$ cat src/rtl/dsd_arith_pkg.sv
// Shared arithmetic definitions for the pipelined adder family.
//   mode_e        : operation select, ADD (x + y + c_in) or SUB (x - y)
//   num_stages()  : number of pipeline stages for a WIDTH/CHUNK split
//   params_legal(): WIDTH must be a non-zero multiple of CHUNK
package dsd_arith_pkg;

  typedef enum logic {
    ADD = 1'b0,
    SUB = 1'b1
  } mode_e;

  function automatic int num_stages(input int width, input int chunk);
    return width / chunk;
  endfunction

  function automatic bit params_legal(input int width, input int chunk);
    return (chunk > 0) && (width >= chunk) && ((width % chunk) == 0);
  endfunction

endpackage

$ cat src/rtl/pipe_add_sub_if.sv
// Request/response bus of the pipelined adder/subtractor.
//   Request : in_valid, in_ready, x, y, c_in, sub
//   Response: out_valid, out_ready, sum, c_out, ovf, zero
//   master  : the side that issues operations and consumes results
//   slave   : the arithmetic pipeline
interface pipe_add_sub_if #(
  parameter int WIDTH = 16
);
  logic             in_valid;
  logic             in_ready;
  logic [WIDTH-1:0] x;
  logic [WIDTH-1:0] y;
  logic             c_in;
  logic             sub;
  logic             out_valid;
  logic             out_ready;
  logic [WIDTH-1:0] sum;
  logic             c_out;
  logic             ovf;
  logic             zero;

  modport master (
    output in_valid, x, y, c_in, sub, out_ready,
    input  in_ready, out_valid, sum, c_out, ovf, zero
  );

  modport slave (
    input  in_valid, x, y, c_in, sub, out_ready,
    output in_ready, out_valid, sum, c_out, ovf, zero
  );
endinterface

$ cat src/rtl/add_slice.sv
// CHUNK-bit ripple-carry slice built from full_adder cells.
//   a, b, c_in : slice operands and carry in
//   sum        : slice sum
//   c_out      : carry out of the top bit
//   c_top      : carry into the top bit (signed overflow = c_top ^ c_out)
module add_slice #(
  parameter int CHUNK = 4
) (
  input  logic [CHUNK-1:0] a,
  input  logic [CHUNK-1:0] b,
  input  logic             c_in,
  output logic [CHUNK-1:0] sum,
  output logic             c_out,
  output logic             c_top
);
  // Each bit keeps its own carry nets so the ripple is a plain chain of
  // distinct signals rather than one vector feeding back into itself.
  for (genvar i = 0; i < CHUNK; i++) begin : g_bit
    logic ci;
    logic co;
    if (i == 0) begin : g_lsb
      assign ci = c_in;
    end else begin : g_upper
      assign ci = g_bit[i-1].co;
    end
    full_adder u_fa (
      .a     (a[i]),
      .b     (b[i]),
      .c_in  (ci),
      .sum   (sum[i]),
      .c_out (co)
    );
  end

  assign c_out = g_bit[CHUNK-1].co;
  assign c_top = g_bit[CHUNK-1].ci;
endmodule

$ cat src/rtl/full_adder.sv
// One-bit full adder cell.
//   a, b, c_in : addend bits and carry in
//   sum, c_out : sum bit and carry out
module full_adder (
  input  logic a,
  input  logic b,
  input  logic c_in,
  output logic sum,
  output logic c_out
);
  assign sum   = a ^ b ^ c_in;
  assign c_out = (a & b) | (c_in & (a ^ b));
endmodule

$ cat src/rtl/pipe_add_sub.sv
// Pipelined two's-complement adder/subtractor with valid/ready flow control.
// Stage k adds operand slice k; the carry, finished low result bits and the
// still-unused upper operand bits travel forward with the operation.
//   clk   : clock, rising edge
//   rst_n : asynchronous active-low reset
//   bus   : pipe_add_sub_if.slave (operation in, result + flags out)
module pipe_add_sub
  import dsd_arith_pkg::*;
#(
  parameter int WIDTH = 16,
  parameter int CHUNK = 4
) (
  input  logic          clk,
  input  logic          rst_n,
  pipe_add_sub_if.slave bus
);
  localparam int STAGES = num_stages(WIDTH, CHUNK);

  if (!params_legal(WIDTH, CHUNK)) begin : g_param_check
    $error("pipe_add_sub: WIDTH must be a non-zero multiple of CHUNK");
  end

  // Stage registers
  logic [STAGES-1:0] vld;
  logic [WIDTH-1:0]  sum_q [STAGES];
  logic [WIDTH-1:0]  x_q   [STAGES];
  logic [WIDTH-1:0]  y_q   [STAGES];
  logic [STAGES-1:0] cy_q;
  logic              ovf_q;
  logic              zero_q;

  // Per-stage next values and handshake
  logic [STAGES-1:0] vin;
  logic [STAGES-1:0] rdy;
  logic [WIDTH-1:0]  sum_d [STAGES];
  logic [WIDTH-1:0]  x_d   [STAGES];
  logic [WIDTH-1:0]  y_d   [STAGES];
  logic              co    [STAGES];
  logic              ctop  [STAGES];
  logic [WIDTH-1:0]  y_eff;
  logic              cin_eff;

  // Subtraction is x + ~y + 1; y is inverted once here and carried forward
  // already inverted, so later stages never look at the mode.
  // NOTE: every variable written in always_comb gets a default first, so no
  // path leaves it unassigned and no latch is inferred.
  always_comb begin
    y_eff   = bus.y;
    cin_eff = bus.c_in;
    if (mode_e'(bus.sub) == SUB) begin
      y_eff   = ~bus.y;
      cin_eff = 1'b1;
    end
  end

  // Stage k can load when it is empty or everything downstream can move.
  // Unrolling ready_k = !valid_k || ready_(k+1) gives "out_ready, or some
  // stage from k to the end is empty", computed here without a feedback net.
  always_comb begin
    logic all_full;
    all_full = 1'b1;
    rdy      = '0;
    for (int k = STAGES - 1; k >= 0; k--) begin
      all_full = all_full & vld[k];
      rdy[k]   = bus.out_ready | ~all_full;
    end
  end

  always_comb begin
    vin    = vld << 1;
    vin[0] = bus.in_valid;
  end

  for (genvar k = 0; k < STAGES; k++) begin : g_stage
    logic [CHUNK-1:0] a;
    logic [CHUNK-1:0] b;
    logic [CHUNK-1:0] s;
    logic             ci;

    if (k == 0) begin : g_first
      assign a        = bus.x[CHUNK-1:0];
      assign b        = y_eff[CHUNK-1:0];
      assign ci       = cin_eff;
      assign sum_d[k] = WIDTH'(s);
      assign x_d[k]   = bus.x;
      assign y_d[k]   = y_eff;
    end else begin : g_rest
      assign a        = x_q[k-1][k*CHUNK +: CHUNK];
      assign b        = y_q[k-1][k*CHUNK +: CHUNK];
      assign ci       = cy_q[k-1];
      // Keep the finished low slices, drop in this stage's slice above them.
      assign sum_d[k] = (sum_q[k-1] & ~({WIDTH{1'b1}} << (k*CHUNK)))
                      | (WIDTH'(s) << (k*CHUNK));
      assign x_d[k]   = x_q[k-1];
      assign y_d[k]   = y_q[k-1];
    end

    add_slice #(.CHUNK(CHUNK)) u_slice (
      .a     (a),
      .b     (b),
      .c_in  (ci),
      .sum   (s),
      .c_out (co[k]),
      .c_top (ctop[k])
    );
  end

  // NOTE: sequential state uses non-blocking assignments so every stage
  // samples the values its neighbours held before this clock edge.
  always_ff @(posedge clk or negedge rst_n) begin
    if (!rst_n) begin
      // NOTE: the whole pipeline, datapath included, is reset: the last stage
      // drives the outputs directly and must show SUM=0/ZERO=1 after reset,
      // and the register array is small enough to clear in one go.
      vld    <= '0;
      cy_q   <= '0;
      ovf_q  <= 1'b0;
      zero_q <= 1'b1;
      for (int k = 0; k < STAGES; k++) begin
        sum_q[k] <= '0;
        x_q[k]   <= '0;
        y_q[k]   <= '0;
      end
    end else begin
      for (int k = 0; k < STAGES; k++) begin
        if (rdy[k]) begin
          vld[k] <= vin[k];
          // An empty stage keeps its old data; only real operations load.
          if (vin[k]) begin
            sum_q[k] <= sum_d[k];
            x_q[k]   <= x_d[k];
            y_q[k]   <= y_d[k];
            cy_q[k]  <= co[k];
          end
        end
      end
      if (rdy[STAGES-1] && vin[STAGES-1]) begin
        ovf_q  <= co[STAGES-1] ^ ctop[STAGES-1];
        zero_q <= (sum_d[STAGES-1] == '0);
      end
    end
  end

  assign bus.in_ready  = rdy[0];
  assign bus.out_valid = vld[STAGES-1];
  assign bus.sum       = sum_q[STAGES-1];
  assign bus.c_out     = cy_q[STAGES-1];
  assign bus.ovf       = ovf_q;
  assign bus.zero      = zero_q;
endmodule
$ cat src/flat_wrapper.sv
// flat-port wrapper written by rule: the top's interface ports become plain ports
module pipe_add_sub_flat import dsd_arith_pkg::*;
#(
  parameter int WIDTH = 16,
  parameter int CHUNK = 4
)
  (clk, rst_n, bus_in_valid, bus_x, bus_y, bus_c_in, bus_sub, bus_out_ready, bus_in_ready, bus_out_valid, bus_sum, bus_c_out, bus_ovf, bus_zero);
  pipe_add_sub_if #(.WIDTH(WIDTH)) bus_i ();
  input  logic clk;
  input  logic rst_n;
  input wire logic [$bits(bus_i.in_valid)-1:0] bus_in_valid;
  input wire logic [$bits(bus_i.x)-1:0] bus_x;
  input wire logic [$bits(bus_i.y)-1:0] bus_y;
  input wire logic [$bits(bus_i.c_in)-1:0] bus_c_in;
  input wire logic [$bits(bus_i.sub)-1:0] bus_sub;
  input wire logic [$bits(bus_i.out_ready)-1:0] bus_out_ready;
  output wire logic [$bits(bus_i.in_ready)-1:0] bus_in_ready;
  output wire logic [$bits(bus_i.out_valid)-1:0] bus_out_valid;
  output wire logic [$bits(bus_i.sum)-1:0] bus_sum;
  output wire logic [$bits(bus_i.c_out)-1:0] bus_c_out;
  output wire logic [$bits(bus_i.ovf)-1:0] bus_ovf;
  output wire logic [$bits(bus_i.zero)-1:0] bus_zero;
  assign bus_i.in_valid = bus_in_valid;
  assign bus_i.x = bus_x;
  assign bus_i.y = bus_y;
  assign bus_i.c_in = bus_c_in;
  assign bus_i.sub = bus_sub;
  assign bus_i.out_ready = bus_out_ready;
  assign bus_in_ready = bus_i.in_ready;
  assign bus_out_valid = bus_i.out_valid;
  assign bus_sum = bus_i.sum;
  assign bus_c_out = bus_i.c_out;
  assign bus_ovf = bus_i.ovf;
  assign bus_zero = bus_i.zero;
  pipe_add_sub #(.WIDTH(WIDTH), .CHUNK(CHUNK)) u_core (.clk(clk), .rst_n(rst_n), .bus(bus_i));
endmodule
$ cat config.mk
export PLATFORM = asap7
export DESIGN_NAME = pipe_add_sub_flat
export DESIGN_NICKNAME = d
export VERILOG_FILES = /design/src/rtl/dsd_arith_pkg.sv /design/src/rtl/pipe_add_sub_if.sv /design/src/rtl/add_slice.sv /design/src/rtl/full_adder.sv /design/src/rtl/pipe_add_sub.sv /design/src/flat_wrapper.sv
export SDC_FILE = /design/constraint.sdc
export NUM_CORES = 1
export LEC_CHECK = 0
export BUFFER_PORTS_ARGS = -buffer_cell BUFx4_ASAP7_75t_R
export CORE_MARGIN = 0.5
export CORE_UTILIZATION = 40
export CORNER = TC
export DETAILED_ROUTE_END_ITERATION = 8
export SLEW_MARGIN = 20
export SYNTH_ARGS = -nofsm -noshare
export SYNTH_HDL_FRONTEND = slang
export SYNTH_SLANG_ARGS = --single-unit
$ cat constraint.sdc
# times in ps, capacitances in fF
create_clock -name clk -period 490 [get_ports clk]
set_input_delay 73.5 -clock clk [delete_from_list [all_inputs] [get_ports clk]]
set_output_delay 73.5 -clock clk [all_outputs]
set_load 2 [all_outputs]
After elaboration in Yosys (flattened, before gate mapping). Index checks and enable logic that the tools add are counted.

Register bits after elaboration: 146. Bits of input ports: 38. Output and inout port bits: 21. Logic and storage cells: 124.

Multiplexer cells: 2. Bitwise logic cells: 96. Reductions and logical operators: 6.

Operators with widths (number): $and 1x1->1 (35); $xor 1x1->1 (33); $or 1x1->1 (20); $logic_not 16->1 (1); $mux 16 (1); $not 16->16 (1); $or 12x16->16 (1); $or 8x12->12 (1); $or 4x8->8 (1); $reduce_and 2->1 (4); $not 1->1 (4); $logic_and 1x1->1 (1); $mux 1 (1).

Longest topological paths before layout. Gate-level depths: netlist of run 1.

Word-level depth: 11. Depth in mapped cells: 11. Depth with buffers taken out: 11.

Modules after synthesis. From an unflattened synthesis of run 1, not the netlist that was laid out.

Cell total of the unflattened synthesis: 449. Area, all modules: 70.115 um2.

By module, submodules not included: pipe_add_sub (times used 1, cells an instance 401, area an instance 64.516 um2, sequential area each 37.150 um2); full_adder (times used 16, cells an instance 3, area an instance 0.350 um2, sequential area each 0.000 um2).

Worst setup path after synthesis of run 1. OpenSTA, ideal clock, no wires.

Path type: register -> register. Start: reg u_core.y_q (netlist bit u_core.g_stage[3].b[0]). End: reg u_core.zero_q (netlist: u_core.bus.zero). Setup time: 19.0 ps. Arrival time: 365.1 ps. Data required time: 471.0 ps. Setup slack: 105.9 ps. Cell stages (with the launch flop): 12. Path buffers: 0. Period minus slack after synthesis: 384.1 ps. Cell sequence: DFFASRHQNx1 > INVx1 > FAx1 > INVx1 > FAx1 > INVx1 > FAx1 > INVx1 > FAx1 > AND4x1 > AND5x1 > AO31x2.

Longest elaborated chain between the ends: 10. Elaborated cells between the ends (all ways): 14. Those cells by class: bitwise: 13; reduce/logical: 1.

RTL lines: from (decl) (RTL line pipe_add_sub.sv:27) `logic [WIDTH-1:0] y_q [STAGES];`; from (signal, indexed assignment) (RTL line pipe_add_sub.sv:132) `y_q[k] <= y_d[k];`; $xor 1x1->1 (RTL line full_adder.sv:11, full_adder.sv:12); $and 1x1->1 (RTL line full_adder.sv:12) `assign c_out = (a & b) | (c_in & (a ^ b));`; $or 1x1->1 (RTL line full_adder.sv:12); $and 1x1->1 (RTL line full_adder.sv:12); $or 1x1->1 (RTL line full_adder.sv:12); $and 1x1->1 (RTL line full_adder.sv:12); $or 1x1->1 (RTL line full_adder.sv:12); $xor 1x1->1 (RTL line full_adder.sv:11) `assign sum = a ^ b ^ c_in;`; $or 12x16->16 * (RTL line pipe_add_sub.sv:93) `| (WIDTH'(s) << (k*CHUNK));`; $logic_not 16->1 * (RTL line pipe_add_sub.sv:139) `zero_q <= (sum_d[STAGES-1] == '0);`; to (signal assigned) (RTL line pipe_add_sub.sv:139); to (decl) (RTL line pipe_add_sub.sv:30) `logic zero_q;`.

Mark *: on every way between the ends. The rest lies on a longest branch, timed or not. A chain may end at the register's enable or synchronous reset.

Final worst setup path of run 1. Same ends and word-level chain as after synthesis.

==> impl_metrics.tcl, run 1 <==
set metrics [dict create \
    yosys.cell_types.count 28 \
    ant_nets 0 \
    p_per_area_mw_per_mm2 9670 \
    period_needed_ps 398 \
    avgSynthCellArea_sq_um 0.164 \
    grt_setup_unrepaired "false" \
    cts_setup_buffers 0 \
    synth_top_area_cell "DFFASRHQNx1" \
    reg2reg_from "u_core.g_stage[3].b[0]$_DFFE_PN0P_" \
    synth_area_sq_um 70.5 \
    startpoint_type "flip-flop" \
    cts_hold_buf 0 \
    yosys_warnings 1 \
    cts_root_buf "BUFx4" \
    h-tree-depth 3 \
    slew_viol_final 0 \
    ys_seq_area_frac 0.527 \
    endpoint_kind "flip-flop" \
    clkPwrFrac 0.169 \
    track_usage 0.0708 \
    grt_pass1_vias 4070 \
    synthAdderAreaFrac 0.0463 \
    arrival_ps 451 \
    drcViolationCount 0 \
    synth_top_area_frac 0.527 \
    rows 49 \
    path_clk_slew_ps 29 \
    clkLatencyLatePin_ps 67 \
    placed_cell_area_sq_um 80.7 \
    wirelength_um 1090 \
    vias_per_cell 6.14 \
    critPathKind "reg -> reg" \
    syn_to_final_growth_pct 18.1 \
    synth_xor_area_frac 0.0387 \
    hpwl_um 801 \
    outcome "complete, no violations" \
    pwr-share-seq 0.478 \
    wire_per_inst_um 1.61 \
    seqCellArea_sq_um 37.1 \
    vias 4152 \
    startpoint "u_core.g_stage[3].b[0]$_DFFE_PN0P_" \
    die-area_sq_um 204 \
    nets 627 \
    worstPathMaxFanout 2 \
    synthCells 431 \
    worstPathRequired_ps 543 \
    maxSlewHeadroom 0.373 \
    synth-seq-cells 98 \
    skew_ps 4.56 \
    cap_violations 0 \
    diodes 0 \
    drive_gt1_frac 0.228 \
    ctsResizeCount 0 \
    gp_congestion 0.548 \
    multi_input_area_sq_um 27.4 \
    grt_pass1_wl_um 1910 \
    initial_core_util 0.403 \
    nFillCells 894 \
    finalHoldViolations 0 \
    period_share 0.813 \
    finalSetupViolCount 0 \
    dr.pass1.iters 2 \
    die_x_um 14.3 \
    switching_power_w 0.000285 \
    drt_iter0_drc 134 \
    fp.dieH_um 14.3 \
    cts-buffers-inserted 9 \
    io_pins 59 \
    overflow 0 \
    tightest_slew_ps 201 \
    grt_max_degree 99 \
    switching_share 0.354 \
    p_leak_nw 51.7 \
    fin_area_sq_um 83.3 \
    p_int_w 0.000520 \
    combPwrFrac 0.353 \
    timing.fmax_mhz 2510 \
    tritoncts "done" \
    yosys.area_share.simple 0.104 \
    tns_ps 0 \
    peakVddDrop_v 0.00247 \
    clk_path_buf_depth 2 \
    io_buffers 58 \
    numClockSinks 98 \
    fp.coreArea_sq_um 175 \
    synth_comb_area_leader "compound AO/OA/AOI/OAI gates" \
    synth_compound_area_frac 0.199 \
    synth_area_leaders "DFFASRHQNx1 (53%), AOI21x1 (14%), AND3x1 (7.7%), FAx1 (4.6%), INVx1 (3.8%)" \
    hold_class "in -> async" \
]
registers in the layout, indices dropped and copies added, names as in the netlist:
name,cells
u_core.vld,4
u_core.x_d,12
u_core.g_stage.b,12
u_core.cy_q,4
u_core.g_stage.a,12
u_core.bus.sum,16
u_core.y_d,12
u_core.bus.zero,1
u_core.sum_q,24
u_core.bus.ovf,1
critical path, cell delays in order (launching register included):
cell and delay [ps]:
DFFASRHQNx1 66, INVx1 18, FAx1 25, INVx1 18
FAx1 24, INVx1 18, FAx1 31, INVx1 21
FAx1 60, AND4x1 36, AND5x1 43, AO31x2 23
per-stage QoR:
stage               power (W)  hold slack [ps]  worst slack [ps]  cells  utilization
floorplan            0.000612             46.8               106    528            -
global placement     0.000675             57.5              99.0    658        0.461
detailed placement   0.000679             58.1              91.0    658        0.461
CTS                  0.000810             21.0              88.5    674        0.471
global route         0.000837             9.81              68.6    676        0.476
finish               0.000805             13.6              91.9    676        0.476
layout by cell type (no fill, tap or decap), types with 2 or more instances in the layout:
master / count
INVx5: 2
XNOR2x2: 9
AO21x1: 13
OA21x2: 23
AO21x2: 5
DFFASRHQNx1: 98
TIEHIx1: 98
BUFx10: 2
AND4x1: 2
BUFx3: 5
AOI21x1: 83
BUFx4: 67
NAND2x1: 4
INVx3: 3
INVx1: 62
NAND2x2: 2
XOR2x2: 8
AND3x1: 62
OR3x1: 2
FAx1: 16
AND5x1: 2
synthesized netlist by cell type:
cell and n:
AND2x4 1, AND3x1 62, AND4x1 2, AND5x1 2, AO21x1 13, AO21x2 5, AO31x2 1, AOI21x1 83
BUFx12f 2, BUFx2 17, BUFx3 5, BUFx6f 7, DFFASRHQNx1 98, FAx1 16, INVx1 62, NAND2x1 4
NAND2x2 2, NOR2x1 1, NOR2x2 1, OA21x2 23, OAI21x1 1, OR2x2 1, OR3x1 2, OR4x1 1
OR5x1 1, TIEHIx1 1, XNOR2x2 9, XOR2x2 8
metal layers:
metal  global-route usage  up-vias  wire length (um)
M7                      0        -                 0
M6                      0        0                 0
M5                 0.0239        0                24
M4                 0.0186       22                64
M3                  0.136      163               526
M2                  0.170     2403               474
M1                      -     1564                 -
power by group through the flow:
stage	Clock, W	Sequential, W	Combinational [W]
CTS	0.000138	0.000386	0.000285
global placement	0	0.000393	0.000282
floorplan	0	0.000383	0.000228
finish	0.000136	0.000384	0.000284
detailed placement	0	0.000394	0.000285
global route	0.000145	0.000391	0.000302
final timing paths:
kind,end,slack [ps],depth (start not counted)
worst max-delay path,u_core.bus.zero$_DFFE_PN1P_,92,11
worst max register to register,u_core.bus.zero$_DFFE_PN1P_,92,11
max in group asynchronous,u_core.y_d[44]$_DFFE_PN0P_,360,3
worst min-delay path,u_core.bus.sum[12]$_DFFE_PN0P_,14,1
min in group clk,u_core.vld[3]$_DFFE_PN0P_,25,2
worst min register to register,u_core.vld[1]$_DFFE_PN0P_,55,1
logic make-up after synthesis:
group,after synthesis
adders and majority gates,16
and+or+nand+nor,80
AOI/OAI and AO/OA,126
other,1
buffers and inverters,93
xor gates and xnor gates,17
DFF,98
area by class of cell:
class,instances,area share
inverter,62,0.0326
clock buffer,11,0.0159
sequential,98,0.446
multi-input combinational,239,0.329
clock inverter,5,0.00508
tie,98,0.0515
tap,98,0.0343
timing repair buffer,65,0.0855
Power figures use the tool's default switching activity.
==> inputs of run 2 (changes only) <==
==> constraint.sdc (replaced) <==
# times in ps, capacitances in fF
create_clock -name clk -period 380 [get_ports clk]
set_input_delay 57 -clock clk [delete_from_list [all_inputs] [get_ports clk]]
set_output_delay 57 -clock clk [all_outputs]
set_load 2 [all_outputs]
==> run 2 against run 1 <==
  * Register-to-register slack worse by 85 ps
  * First-iteration DRC count is 9.7% lower
  * Power is 29% higher
  * Clock power grew 22%
  * Setup slack lost 85 ps
  * Design area rose by 0.21%
  * Global-route usage about the same
  * Clock skew is 0.14 ps higher
  * Combinational power grew 33%
  * Sequential cell count stayed put
==> impl_metrics.tcl, run 2 (same netlist as run 1, synthesis figures left out) <==
set metrics [dict create \
    outcome "complete, no violations" \
    cts-buffers-inserted 9 \
    grt_pass1_vias 4024 \
    tritoncts "done" \
    die-area_sq_um 204 \
    arrival_ps 424 \
    hpwl_um 827 \
    fp.coreArea_sq_um 175 \
    worstPathMaxFanout 2 \
    drive_gt1_frac 0.242 \
    finalSetupViolCount 0 \
    nets 636 \
    slew_viol_final 0 \
    rows 49 \
    track_usage 0.0709 \
    finalHoldViolations 0 \
    cts_hold_buf 0 \
    final_cells 685 \
    maxSlewHeadroom 0.472 \
    period_needed_ps 373 \
    grt_pass1_wl_um 1900 \
    hold_class "in -> async" \
    wirelength_um 1100 \
    final_util 0.477 \
    vias_per_cell 6.04 \
    cap_violations 0 \
    syn_to_final_growth_pct 18.3 \
    largest_reg_flops 24 \
    clkLatencyLatePin_ps 65 \
    drcViolationCount 0 \
    worstPathCellList "INVx2 -> FAx1 -> INVx1 -> FAx1 -> INVx1 -> FAx1 -> INVx1 -> FAx1 -> AND4x1 -> AND5x1 -> AO31x2" \
    regMostFlops "u_core.sum_q" \
    critPathKind "reg -> reg" \
    ant_nets 0 \
    overflow 0 \
    clk_path_buf_depth 2 \
    path_common_cell "FAx1" \
    p_leak_nw 51.7 \
    final_cell_mix "DFFASRHQNx1 (98), TIEHIx1 (98), AOI21x1 (83)" \
    numClockSinks 98 \
    drt_iter0_drc 121 \
    initial_core_util 0.403 \
    worstPathRequired_ps 432 \
    cts_root_buf "BUFx4" \
    path_clk_slew_ps 27 \
    endpoint_kind "flip-flop" \
    hold_slack_ps 7.33 \
    p_per_area_mw_per_mm2 12500 \
    die_x_um 14.3 \
    gp_congestion 0.535 \
    startpoint_type "flip-flop" \
    fp.dieH_um 14.3 \
    io_pins 59 \
    h-tree-depth 3 \
    io_buffers 58 \
    diodes 0 \
    skew_ps 4.70 \
    grt_setup_unrepaired "true" \
    cp_slowest_stage_delay_ps 67 \
    peakVddDrop_v 0.00296 \
    cp_slowest_cell "DFFASRHQNx1" \
    period_share 0.981 \
    vias 4139 \
    wire_per_inst_um 1.61 \
    place_inst 668 \
    grt_max_degree 58 \
    dr.pass1.iters 3 \
    tightest_slew_ps 169 \
    timing.fmax_mhz 2680 \
]
-- run 2: layer usage --
metal / routed length, um / share of wire / GRT usage / vias up
M1: - / - / - / 1582
M2: 477 / 0.43 / 0.176 / 2383
M3: 539 / 0.49 / 0.132 / 150
M4: 58 / 0.053 / 0.0190 / 24
M5: 26 / 0.024 / 0.0241 / 0
M6: 0 / 0 / 0 / 0
M7: 0 / 0 / 0 / -
-- run 2: final timing paths --
kind                                                  from                                 end  slack (ps)  depth (start not counted)
worst max-delay path            u_core.cy_q[2]$_DFFE_PN0P_         u_core.bus.zero$_DFFE_PN1P_           7                         11
worst min-delay path                                 rst_n      u_core.bus.sum[13]$_DFFE_PN0P_           7                          1
worst max register to register  u_core.cy_q[2]$_DFFE_PN0P_         u_core.bus.zero$_DFFE_PN1P_           7                         11
worst min register to register   u_core.vld[0]$_DFFE_PN0P_           u_core.vld[1]$_DFFE_PN0P_          53                          1
max in group asynchronous                            rst_n  u_core.g_stage[3].a[2]$_DFFE_PN0P_         279                          2
min in group clk                             bus_out_ready           u_core.vld[3]$_DFFE_PN0P_           9                          2
-- run 2: critical path, delay by kind of cell, from the launching register on --
| family | cells | cell delay (ps) |
|---|---|---|
| adders and majority gates | 4 | 124 |
| DFF | 1 | 67 |
| AOI/OAI and AO/OA | 1 | 23 |
| and+or+nand+nor | 2 | 78 |
| buffers and inverters | 4 | 66 |
-- run 2: final cells by class --
type | instances | area, sq um
Inverter | 62 | 2.73
Multi-Input combinational cell | 239 | 27.4
Clock inverter | 4 | 0.306
Timing Repair Buffer | 74 | 7.38
Fill cell | 922 | 91.6
Clock buffer | 12 | 1.34
Tap cell | 98 | 2.86
Tie cell | 98 | 4.29
Sequential cell | 98 | 37.1
-- run 2: where the power goes --
part / leakage (nW) / internal (W) / switching [W] / total (W)
registers: 18.3 / 0.000421 / 0.0000747 / 0.000496
clock network: 1.95 / 0.0000674 / 0.0000989 / 0.000166
logic: 31.4 / 0.000188 / 0.000190 / 0.000379
-- run 2: stage by stage --
stage	instance area [sq um]	setup TNS (ps)	power (W)	setup WS (ps)
2_1_floorplan	74.8	0	0.000788	0.612
3_3_place_gp	81.7	0	0.000884	8.40
3_5_place_dp	81.7	0	0.000887	4.39
4_1_cts	83.4	0	0.00105	0.161
5_1_grt	83.4	-6.89	0.00108	-6.89
6_report	83.4	0	0.00104	7.24
-- run 2: what timing repair did --
item / 4_1_cts / 5_1_grt
gates cloned: 0 / 0
setup buffers: 1 / 0
endpoints found under the setup margin: 1 / 1
pin swaps: 4 / 3
resized for setup: 0 / 1
